--- src/rtl/booth_seq_multiplier_pkg.sv ---
// mult_pkg: shared types and helpers for the sequential radix-4 Booth multiplier
package mult_pkg;
  typedef enum logic [1:0] {IDLE, CALC, DONE} state_t;
  typedef struct packed {
    logic neg;
    logic one;
    logic two;
  } booth_digit_t;
  function automatic int iter_count(input int width);
    return width / 2 + 1;
  endfunction
endpackage

--- src/rtl/booth_r4_encoder.sv ---
// booth_r4_encoder: maps a multiplier bit triple to radix-4 Booth digit flags
module booth_r4_encoder
  import mult_pkg::*;
(
  input  logic [2:0]   triple,
  output booth_digit_t digit
);
  always_comb begin
    digit.neg = triple[2] & ~(triple[1] & triple[0]);
    digit.one = triple[1] ^ triple[0];
    digit.two = (triple == 3'b011) | (triple == 3'b100);
  end
endmodule

--- src/rtl/booth_seq_multiplier.sv ---
// booth_seq_multiplier: sequential radix-4 Booth multiplier, one digit per cycle,
// valid/ready on both sides, per-transaction signed/unsigned mode
module booth_seq_multiplier
  import mult_pkg::*;
#(
  parameter int WIDTH = 8
) (
  input  logic               clk,
  input  logic               reset,
  input  logic               in_valid,
  output logic               in_ready,
  input  logic [WIDTH-1:0]   A,
  input  logic [WIDTH-1:0]   B,
  input  logic               is_signed,
  output logic               out_valid,
  input  logic               out_ready,
  output logic [2*WIDTH-1:0] S
);
  localparam int W2 = WIDTH + 2;
  localparam int ITER = iter_count(WIDTH);
  localparam int CW = $clog2(ITER);
  state_t state_q, state_d;
  logic [W2:0] hi_q, hi_d, pp, sum;
  logic [W2-1:0] lo_q, lo_d, a_q, a_d;
  logic prev_q, prev_d;
  logic [CW-1:0] cnt_q, cnt_d;
  logic [2*WIDTH-1:0] s_q, s_d;
  booth_digit_t dig;
  booth_r4_encoder u_enc (
    .triple({lo_q[1:0], prev_q}),
    .digit (dig)
  );
  // hi holds the running partial product; lo shifts out multiplier bits and shifts in product bits
  always_comb begin
    pp = dig.two ? {a_q, 1'b0} : dig.one ? {a_q[W2-1], a_q} : '0;
    sum = hi_q + (dig.neg ? -pp : pp);
    state_d = state_q;
    hi_d = hi_q;
    lo_d = lo_q;
    prev_d = prev_q;
    a_d = a_q;
    cnt_d = cnt_q;
    s_d = s_q;
    unique case (state_q)
      IDLE: if (in_valid) begin
        state_d = CALC;
        a_d = is_signed ? {{2{A[WIDTH-1]}}, A} : {2'b00, A};
        lo_d = is_signed ? {{2{B[WIDTH-1]}}, B} : {2'b00, B};
        hi_d = '0;
        prev_d = 1'b0;
        cnt_d = '0;
      end
      CALC: begin
        hi_d = {{2{sum[W2]}}, sum[W2:2]};
        lo_d = {sum[1:0], lo_q[W2-1:2]};
        prev_d = lo_q[1];
        cnt_d = cnt_q + 1'b1;
        if (cnt_q == CW'(ITER - 1)) begin
          state_d = DONE;
          s_d = {sum[WIDTH-1:0], lo_q[W2-1:2]};
        end
      end
      DONE: state_d = out_ready ? IDLE : DONE;
      default: state_d = IDLE;
    endcase
  end
  always_ff @(posedge clk) begin
    if (reset) begin
      state_q <= IDLE;
      hi_q <= '0;
      lo_q <= '0;
      prev_q <= 1'b0;
      a_q <= '0;
      cnt_q <= '0;
      s_q <= '0;
    end else begin
      state_q <= state_d;
      hi_q <= hi_d;
      lo_q <= lo_d;
      prev_q <= prev_d;
      a_q <= a_d;
      cnt_q <= cnt_d;
      s_q <= s_d;
    end
  end
  assign in_ready = state_q == IDLE;
  assign out_valid = state_q == DONE;
  assign S = s_q;
endmodule
--- config.mk ---
export PLATFORM = asap7
export DESIGN_NAME = booth_seq_multiplier
export DESIGN_NICKNAME = d
export VERILOG_FILES = /design/src/rtl/booth_seq_multiplier_pkg.sv /design/src/rtl/booth_r4_encoder.sv /design/src/rtl/booth_seq_multiplier.sv
export SDC_FILE = /design/constraint.sdc
export NUM_CORES = 1
export LEC_CHECK = 0
export BUFFER_PORTS_ARGS = -buffer_cell BUFx2_ASAP7_75t_R
export CAP_MARGIN = 20
export CORE_MARGIN = 1.5
export CORE_UTILIZATION = 46
export CORNER = WC
export CTS_CLUSTER_SIZE = 8
export DETAILED_ROUTE_END_ITERATION = 6
export PLACE_DENSITY = 0.72
export SETUP_SLACK_MARGIN = 30.0
export SYNTH_ARGS = -nofsm -noshare
export SYNTH_HDL_FRONTEND = slang
export SYNTH_HIERARCHICAL = 1
export SYNTH_MINIMUM_KEEP_SIZE = 0
export SYNTH_SLANG_ARGS = --single-unit
--- constraint.sdc ---
# times in ps, capacitances in fF
create_clock -name clk -period 2400 [get_ports clk]
set_input_delay 120 -clock clk [delete_from_list [all_inputs] [get_ports clk]]
set_output_delay 120 -clock clk [all_outputs]
set_load 1 [all_outputs]
==> flow_metrics.tcl, run 1 <==
set metrics [dict create \
    setup_viol 0 \
    cts_made_buffers 5 \
    p_leak_nw 618.6 \
    portBuffers 38 \
    final_common_cell "DFFHQNx1" \
    ir_drop_uv 290.1 \
    cts_resized 0 \
    rsz0062_at_grt "no" \
    synth_xor_area_share_pct 7.628 \
    syn_nets 409 \
    grt_overflow 0 \
    drive_gt1_share_pct 41.28 \
    end_kind "flip-flop" \
    r2r_slack_ps 1540 \
    startpoint_type "flip-flop" \
    cts_hold_buf 0 \
    dr.first_iter.drc_count 67 \
    first_pass_iters 2 \
    fin_tns_setup_ps 0 \
    place_area_um2 50.23 \
    dp_hpwl_um 638.9 \
    crit_fanout 18 \
    synth_compound_area_share_pct 28.03 \
    finish.utilization_pct 49.86 \
    cp_data_required_time_ps 2466 \
    maxSlewViolCount 0 \
    drv_cap 0 \
    ys_seq_area_share_pct 29.91 \
    htree_levels 2 \
    crit_slowest_cell "DFFHQNx1" \
    post-route-cell-area_um2 51.10 \
    mostFrequentLayoutCells "50 x DFFHQNx1, 45 x BUFx2, 42 x INVx1" \
    cp_common_cell "MAJx2" \
    synth.area.top_cells "DFFHQNx1 30%, OA211x2 7.9%, BUFx2 6.3%" \
    hp-class "input pin to flip-flop" \
    tightest_slew_ps 215.0 \
    final_nets 412 \
    post-route-period-util_pct 35.84 \
    synthCells 386 \
    cts_tree "done" \
    path_cells "INVx1 -> INVx2 -> OR3x1 -> OAI21x1 -> INVx2 -> AND3x1 -> NAND2x1 -> FAx1 -> INVx1 -> FAx1 -> INVx1 -> MAJx2 -> MAJx2 -> MAJx2 -> MAJx2 -> XNOR2x1 -> OAI22x1 -> AND2x2" \
    status "finished, final reports clean" \
    diodes 0 \
    power_density_nw_per_um2 857.9 \
    vias 3178 \
    syn_area_um2 48.74 \
    grt_usage_pct 5.664 \
    clockBufferDepth 2 \
    cts_setup_buffers 0 \
    yosys_warnings 33 \
    critPathTopFamily "adder cells" \
    row_count 37 \
    fp.dieArea_um2 176.7 \
    area_delta_synth_final_pct 4.846 \
    clockRootBuffer "BUFx2" \
    fmax_mhz 1163 \
    ys_ff_latch 50 \
    synth_comb_area_leader "compound AO/OA/AOI/OAI gates" \
    cts.clk_slew.worst_paths_ps 73 \
    synth_adder_area_share_pct 2.453 \
    die_w_um 13.29 \
    timing.critical_path.buf_inv 5 \
    yosysUniqueCellTypes 40 \
    yosys.area_share.simple_pct 20.61 \
    gp_congestion 0.5447 \
    cpPeakStageDelay_ps 98 \
    io_pins 39 \
    slew-limit-headroom_pct 32.80 \
    worstSetupPathType "flip-flop to flip-flop" \
    coreArea_um2 102.5 \
    grt_pass1_wl_mm 1.364 \
    wl_per_cell_um 1.791 \
    via_per_inst 6.849 \
    totalWireLength_um 831 \
    synth_top_area_share_pct 29.91 \
    grt_max_degree 35 \
    die_y_um 13.29 \
    drc 0 \
    critPathArrivalTime_ps 927 \
    period_minus_slack_ps 860.2 \
    initial_core_util_pct 47.55 \
    syn_area_per_cell_um2 0.1263 \
    insertion_delay_ps 88 \
    cts.sinks 50 \
    grt_pass1_vias 2945 \
    hold_violations 0 \
    finalClockSkew_ps 10.87 \
    ant_nets 0 \
    yosys.area.top_type "DFFHQNx1" \
]
## synth_stat cells, drive strengths merged
cell	number
OR4	1
AND4	3
AO211	1
OA22	2
MAJ	6
AO22	6
OR2	11
DFFHQN	50
AOI221	1
AOI211	12
NOR3	1
OAI22	5
NOR2	16
AND3	14
XOR2	8
AO31	2
AO221	3
AO32	3
XNOR2	15
AND2	16
FA	2
OA31	1
INV	44
OA21	12
AOI21	8
NAND2	31
AOI22	1
OA211	33
NAND3	2
AO21	11
BUF	44
OR3	15
OAI21	6
## path summary, 6_finish.rpt
kind,from,end,cells after the start
setup / recovery,lo_q[1],hi_q[5],18
hold reg to reg,lo_q[0],lo_q[0],1
hold / removal,out_ready,state_q[1],3
setup reg to reg,lo_q[1],hi_q[5],18
## flip-flops by register name, indices dropped and copies added, names as in the netlist
| name | count |
|---|---|
| S | 16 |
| lo_q | 10 |
| a_q | 9 |
| hi_q | 9 |
| cnt_q | 3 |
| state_q | 2 |
| prev_q | 1 |
## report_power, final
group	total (W)	internal, W	switching (W)
registers	0.0000218	0.0000206	0.00000109
clock network	0.00000937	0.00000273	0.00000663
logic	0.0000127	0.00000596	0.00000624
## routing by layer
| metal | vias to the layer above | routed length, um | GRT usage [%] | part of all wire, % |
|---|---|---|---|---|
| M1 | 1297 | - | - | - |
| M2 | 1727 | 347 | 13.29 | 42 |
| M3 | 124 | 411 | 11.46 | 49 |
| M4 | 30 | 48 | 1.154 | 5.8 |
| M5 | 0 | 24 | 1.550 | 2.9 |
| M6 | 0 | 0 | 0 | 0 |
| M7 | - | 0 | 0 | 0 |
## kinds of logic (layout without fill, tap and decap cells)
family                   Yosys count  in the layout
AO/OA/AOI/OAI                    107            107
XOR/XNOR                          23             23
adder cells (fa/ha/maj)            8              8
buffers and inverters             88             92
flip-flops                        50             50
AND/OR/NAND/NOR                  110            110
## through the flow
| stage | hold slack (ps) | cells | setup WS (ps) | total power [W] |
|---|---|---|---|---|
| 2_1_floorplan | 82.47 | 386 | 1573 | 0.00003455 |
| 3_3_place_gp | 85.36 | 456 | 1575 | 0.00003513 |
| 3_5_place_dp | 86.96 | 456 | 1555 | 0.00003525 |
| 4_1_cts | 53.54 | 464 | 1542 | 0.00004420 |
| 5_1_grt | 51.07 | 464 | 1502 | 0.00004538 |
| 6_report | 57.01 | 464 | 1540 | 0.00004384 |
## worst min-delay path: stages
cell	delay, ps
BUFx2	20
OR3x1	24
AOI21x1	13
## area by class of cell
cell class | count | area, um2
Clock inverter | 2 | 0.3937
Multi-Input combinational cell | 248 | 28.62
Clock buffer | 6 | 0.4811
Fill cell | 556 | 51.39
Sequential cell | 50 | 14.58
Inverter | 44 | 1.954
Tap cell | 74 | 2.158
Timing Repair Buffer | 40 | 2.916
Note: power is estimated with default switching activity, not from simulation.
==> run 2, diff against run 1 <==
--- a/config.mk
+++ b/config.mk
@@ -12,7 +12,7 @@
 export CORNER = WC
 export CTS_CLUSTER_SIZE = 8
 export DETAILED_ROUTE_END_ITERATION = 6
-export PLACE_DENSITY = 0.72
+export PLACE_DENSITY = 0.74
 export SETUP_SLACK_MARGIN = 30.0
 export SYNTH_ARGS = -nofsm -noshare
 export SYNTH_HDL_FRONTEND = slang
==> constraint.sdc (replaced) <==
# times in ps, capacitances in fF
create_clock -name clk -period 770 [get_ports clk]
set_input_delay 38.5 -clock clk [delete_from_list [all_inputs] [get_ports clk]]
set_output_delay 38.5 -clock clk [all_outputs]
set_load 1 [all_outputs]
==> flow_metrics.tcl, run 2 (same netlist as run 1, synthesis figures left out) <==
set metrics [dict create \
    status "finished, final reports clean" \
    final_nets 447 \
    p_clk_share_pct 26.3 \
    clockRootBuffer "BUFx2" \
    cts_made_buffers 5 \
    path_cells "INVx2 -> INVx2 -> OR3x1 -> OAI21x1 -> OR3x1 -> OA21x2 -> OA22x2 -> FAx1 -> INVx1 -> FAx1 -> INVx1 -> MAJx2 -> MAJx2 -> MAJx2 -> MAJx2 -> XNOR2x1 -> OAI22x1 -> AND2x2" \
    cts_tree "done" \
    grt_usage_pct 5.838 \
    clockBufferDepth 2 \
    p_switching_w 0.00004556 \
    fmax_mhz 1336 \
    diodes 0 \
    drc 0 \
    p_leak_nw 671.3 \
    hold_violations 0 \
    wl_per_cell_um 1.715 \
    post-route-period-util_pct 97.21 \
    fin_tns_setup_ps 0 \
    power_density_nw_per_um2 2742 \
    coreArea_um2 102.5 \
    grt_pass1_wl_mm 1.401 \
    fp.dieArea_um2 176.7 \
    tightest_slew_ps 230.5 \
    first_pass_iters 4 \
    worstSetupPathType "flip-flop to flip-flop" \
    gp_congestion 0.5316 \
    power_w 0.0001484 \
    crit_slowest_cell "DFFHQNx1" \
    insertion_delay_ps 89 \
    via_per_inst 6.768 \
    finish.utilization_pct 52.80 \
    cpPeakStageDelay_ps 102 \
    dp_hpwl_um 648.6 \
    crit_fanout 5 \
    die_w_um 13.29 \
    cp_data_required_time_ps 840 \
    period_minus_slack_ps 748.5 \
    grt_overflow 0 \
    drv_cap 0 \
    p_comb_share_pct 28.2 \
    totalWireLength_um 856 \
    end_kind "flip-flop" \
    portBuffers 38 \
    row_count 37 \
    grt_pass1_vias 3123 \
    ant_nets 0 \
    final_common_cell "BUFx2" \
    setup_viol 0 \
    cts.sinks 50 \
    hp-class "input pin to flip-flop" \
    io_pins 39 \
    htree_levels 2 \
    maxSlewViolCount 0 \
    largest_reg_flops 16 \
    ir_drop_uv 1150 \
    drive_gt1_share_pct 46.82 \
    grt_max_degree 35 \
    internal-power_w 0.0001022 \
    fillers 525 \
    rsz0062_at_grt "yes" \
    slew-limit-headroom_pct 27.97 \
    initial_core_util_pct 47.55 \
    startpoint_type "flip-flop" \
    vias 3377 \
    swShare_pct 30.70 \
    mostFrequentLayoutCells "79 x BUFx2, 50 x DFFHQNx1, 40 x INVx1" \
    cp_common_cell "MAJx2" \
    seqPwrFrac_pct 45.4 \
    dr.first_iter.drc_count 90 \
    cts.clk_slew.worst_paths_ps 80 \
    critPathArrivalTime_ps 818 \
    area_delta_synth_final_pct 11.04 \
    die_y_um 13.29 \
    finalClockSkew_ps 9.882 \
]
[run 2: path summary, 6_finish.rpt]
check | cells after the start | endpoint | from | slack (ps)
worst max-delay path | 18 | hi_q[5] | lo_q[1] | 22
worst min-delay path | 2 | S[11] | reset | 7
worst max register to register | 18 | hi_q[5] | lo_q[1] | 22
worst min register to register | 1 | lo_q[6] | lo_q[6] | 92
[run 2: cell type report]
type | instances | area (um2) | share of cell area, %
Clock buffer | 6 | 0.8019 | 1.482
Multi-Input combinational cell | 248 | 28.64 | 52.91
Timing Repair Buffer | 75 | 5.540 | 10.24
Clock inverter | 2 | 0.4228 | 0.7812
Inverter | 44 | 1.983 | 3.664
Sequential cell | 50 | 14.58 | 26.94
Tap cell | 74 | 2.158 | 3.987
[run 2: power by group through the flow]
| stage | Sequential, W | Clock, W | Combinational [W] |
|---|---|---|---|
| 4_1_cts | 0.0000674 | 0.0000396 | 0.0000412 |
| 3_3_place_gp | 0.0000698 | 0 | 0.0000390 |
| 3_5_place_dp | 0.0000698 | 0 | 0.0000393 |
| 6_report | 0.0000674 | 0.0000391 | 0.0000419 |
| 2_1_floorplan | 0.0000691 | 0 | 0.0000374 |
| 5_1_grt | 0.0000678 | 0.0000415 | 0.0000439 |
[run 2: what timing repair did]
| item | CTS | global route |
|---|---|---|
| endpoints found under the hold margin | 11 | 8 |
| gates resized for setup | 0 | 1 |
| pin swaps | 3 | 1 |
| setup buffers | 10 | 1 |
| hold buffers | 11 | 8 |
| endpoints found under the setup margin | 2 | 5 |
[run 2: through the flow]
stage / cell area (um2) / instances / hold slack [ps] / setup slack, ps
after detailed placement: 50.62 / 461 / 81.88 / 18.76
final: 54.12 / 499 / 7.442 / 21.50
after CTS: 53.45 / 490 / 0.8890 / 26.20
after global placement: 50.62 / 461 / 81.29 / 26.73
after global routing: 54.12 / 499 / 1.439 / -7.794
after floorplan: 48.83 / 386 / 56.41 / -36.03
[run 2: critical path, delay by kind of cell (launching register included)]
kind,cells,cell delay (ps)
flip-flops,1,102
buffers and inverters,4,101
AND/OR/NAND/NOR,3,113
adder cells (fa/ha/maj),6,254
AO/OA/AOI/OAI,4,122
XOR/XNOR,1,36
[run 2: routing by layer]
layer	share of wire [%]	global-route usage [%]	wire length [um]	vias up
M4	7.0	1.331	60	28
M5	2.8	1.686	24	0
M2	40	13.60	341	1843
M7	0	0	0	-
M3	50	11.72	430	137
M1	-	-	-	1369
M6	0	0	0	0
==> run 3, diff against run 2 <==
--- a/config.mk
+++ b/config.mk
@@ -5,17 +5,19 @@
 export SDC_FILE = /design/constraint.sdc
 export NUM_CORES = 1
 export LEC_CHECK = 0
+export ABC_AREA = 1
 export BUFFER_PORTS_ARGS = -buffer_cell BUFx2_ASAP7_75t_R
 export CAP_MARGIN = 20
 export CORE_MARGIN = 1.5
-export CORE_UTILIZATION = 46
+export CORE_UTILIZATION = 54
 export CORNER = WC
 export CTS_CLUSTER_SIZE = 8
 export DETAILED_ROUTE_END_ITERATION = 6
-export PLACE_DENSITY = 0.74
+export PLACE_DENSITY = 0.83
 export SETUP_SLACK_MARGIN = 30.0
 export SYNTH_ARGS = -nofsm -noshare
 export SYNTH_HDL_FRONTEND = slang
 export SYNTH_HIERARCHICAL = 1
 export SYNTH_MINIMUM_KEEP_SIZE = 0
 export SYNTH_SLANG_ARGS = --single-unit
+export TNS_END_PERCENT = 20
==> flow_metrics.tcl, run 3 <==
set metrics [dict create \
    synthCells 467 \
    final_nets 544 \
    ir_drop_uv 880.9 \
    final_common_cell "BUFx2" \
    finish.utilization_pct 62.42 \
    hold_ws_ps 7.282 \
    cts_made_buffers 5 \
    coreArea_um2 96.58 \
    dp_cells 551 \
    syn_nets 490 \
    cts.sinks 50 \
    seqPwrFrac_pct 42.1 \
    clockBufferDepth 2 \
    rsz0062_at_grt "yes" \
    ys.flop_type "DFFHQNx1" \
    stdcell_count 594 \
    portBuffers 38 \
    crit_slowest_cell "DFFHQNx1" \
    die_w_um 12.96 \
    synth_commonest_cells "70 x INVx1, 56 x NAND2x1, 50 x DFFHQNx1" \
    startpoint_type "flip-flop" \
    drive_gt1_share_pct 36.59 \
    yosysMostFrequentCell "INVx1" \
    slew-limit-headroom_pct 16.84 \
    grt_usage_pct 7.214 \
    path_cells "INVx2 -> INVx2 -> AOI21x1 -> NOR2x2 -> INVx13 -> NAND2x2 -> OAI21x1 -> NOR2x2 -> NAND2x2 -> NAND2x2 -> AO21x1 -> AOI21x1 -> NOR2x2 -> NAND2x2 -> INVx2 -> NAND2x2 -> AND3x4 -> OAI21x1 -> AOI21x1" \
    ys_seq_area_share_pct 27.23 \
    fmax_mhz 1379 \
    p_comb_share_pct 38.9 \
    vias 3784 \
    fillers 528 \
    period_minus_slack_ps 725.0 \
    cpPeakStageDelay_ps 97 \
    dp_hpwl_um 754.2 \
    p_leak_nw 779.6 \
    ant_nets 0 \
    cts_tree "done" \
    gp_congestion 0.5834 \
    internal-power_w 0.00009995 \
    htree_levels 2 \
    dr.first_iter.drc_count 38 \
    setup_viol 0 \
    yosys_warnings 33 \
    via_per_inst 6.370 \
    place_area_um2 56.34 \
    initial_core_util_pct 55.45 \
    wl_per_cell_um 1.611 \
    synthArstFlopShare_pct 0 \
    power_density_nw_per_um2 2739 \
    mostFrequentLayoutCells "78 x BUFx2, 66 x INVx1, 54 x NAND2x1" \
    area_delta_synth_final_pct 12.58 \
    p_switching_w 0.00006440 \
    die_y_um 12.96 \
    synth.area.top_cells "DFFHQNx1 27%, AOI21x1 9.1%, NAND2x1 9.1%" \
    grt_max_degree 43 \
    crit_fanout 11 \
    first_pass_iters 3 \
    drc 0 \
    grt_pass1_vias 3686 \
    post-route-period-util_pct 94.15 \
    synth_top_area_share_pct 27.23 \
    row_count 36 \
    cts.clk_slew.worst_paths_ps 87 \
    syn_area_um2 53.55 \
    diodes 0 \
    status "finished, final reports clean" \
    drv_cap 0 \
    totalWireLength_um 957 \
    hp-class "input pin to flip-flop" \
    p_clk_share_pct 18.9 \
    fp.dieArea_um2 167.9 \
    yosys.area.top_type "DFFHQNx1" \
    ys_ff_latch 50 \
    yosysUniqueCellTypes 31 \
    fin_tns_setup_ps 0 \
    syn_area_per_cell_um2 0.1147 \
    swShare_pct 39.00 \
    grt_overflow 0 \
    largest_reg_flops 16 \
    critPathArrivalTime_ps 797 \
    io_pins 39 \
    end_kind "flip-flop" \
    grt_pass1_wl_mm 1.626 \
    cp_data_required_time_ps 842 \
    worstSetupPathType "flip-flop to flip-flop" \
    maxSlewViolCount 0 \
    insertion_delay_ps 94 \
    post-route-cell-area_um2 60.29 \
    cp_common_cell "NAND2x2" \
    hold_violations 0 \
    finalClockSkew_ps 11.21 \
    tightest_slew_ps 266.1 \
    clockRootBuffer "BUFx2" \
]
[run 3: power by group through the flow]
stage	Sequential (W)	Combinational, W	Clock (W)
after floorplan	0.0000711	0.0000551	0
after global placement	0.0000719	0.0000585	0
after detailed placement	0.0000719	0.0000593	0
after CTS	0.0000696	0.0000611	0.0000317
after global routing	0.0000699	0.0000677	0.0000333
final	0.0000696	0.0000643	0.0000313
[run 3: worst paths after layout]
path | end | cells after the start | from | slack [ps]
max | hi_q[5] | 19 | lo_q[0] | 45
min | lo_q[4] | 3 | B[4] | 7
max reg2reg | hi_q[5] | 19 | lo_q[0] | 45
min reg2reg | S[15] | 2 | S[15] | 95
[run 3: cells by family (layout without fill, tap and decap cells)]
kind of cell / count (synthesis) / after routing / synth area share, %
flops: 50 / 50 / 27.23
fa+ha+maj: 3 / 3 / 1.007
simple gates: 142 / 143 / 25.65
buf+inv: 106 / 160 / 11.14
compound gates: 155 / 155 / 31.66
xor+xnor: 11 / 11 / 3.322
[run 3: final cells by class]
class / count / area [um2] / area share (%)
clock inverters: 3 / 0.5249 / 0.8706
inverters: 76 / 3.630 / 6.022
multi-input cells: 312 / 33.45 / 55.48
well taps: 72 / 2.100 / 3.482
flip-flops and latches: 50 / 14.58 / 24.18
repair buffers: 76 / 5.642 / 9.359
clock buffers: 5 / 0.3645 / 0.6046
[run 3: per-layer routing]
metal  up-vias  routed length [um]  part of all wire [%]  global-route usage (%)
M1        1598                   -                     -                       -
M4          32                  80                   8.4                   2.168
M7           -                   0                     0                       0
M6           0                   0                     0                       0
M5           0                  24                   2.5                   1.641
M2        1996                 343                    36                   15.42
M3         158                 508                    53                   15.57
[run 3: repair_timing]
action	in CTS	in global routing
resized for setup	4	8
gates cloned	0	1
hold endpoints to repair	18	4
pin swaps	3	13
setup buffers	2	10
hold buffers	20	2
endpoints found under the setup margin	5	9
[run 3: through the flow]
step,power [W],setup WS [ps]
final,0.0001651,45.03
after global routing,0.0001710,20.75
after CTS,0.0001624,30.33
after detailed placement,0.0001312,27.18
after global placement,0.0001304,44.74
after floorplan,0.0001262,72.20
[run 3: critical path: cells and delay by family, from the launching register on]
kind / cells / cell delay [ps]
flip-flops: 1 / 97
AO/OA/AOI/OAI: 6 / 205
AND/OR/NAND/NOR: 9 / 307
buffers and inverters: 4 / 91
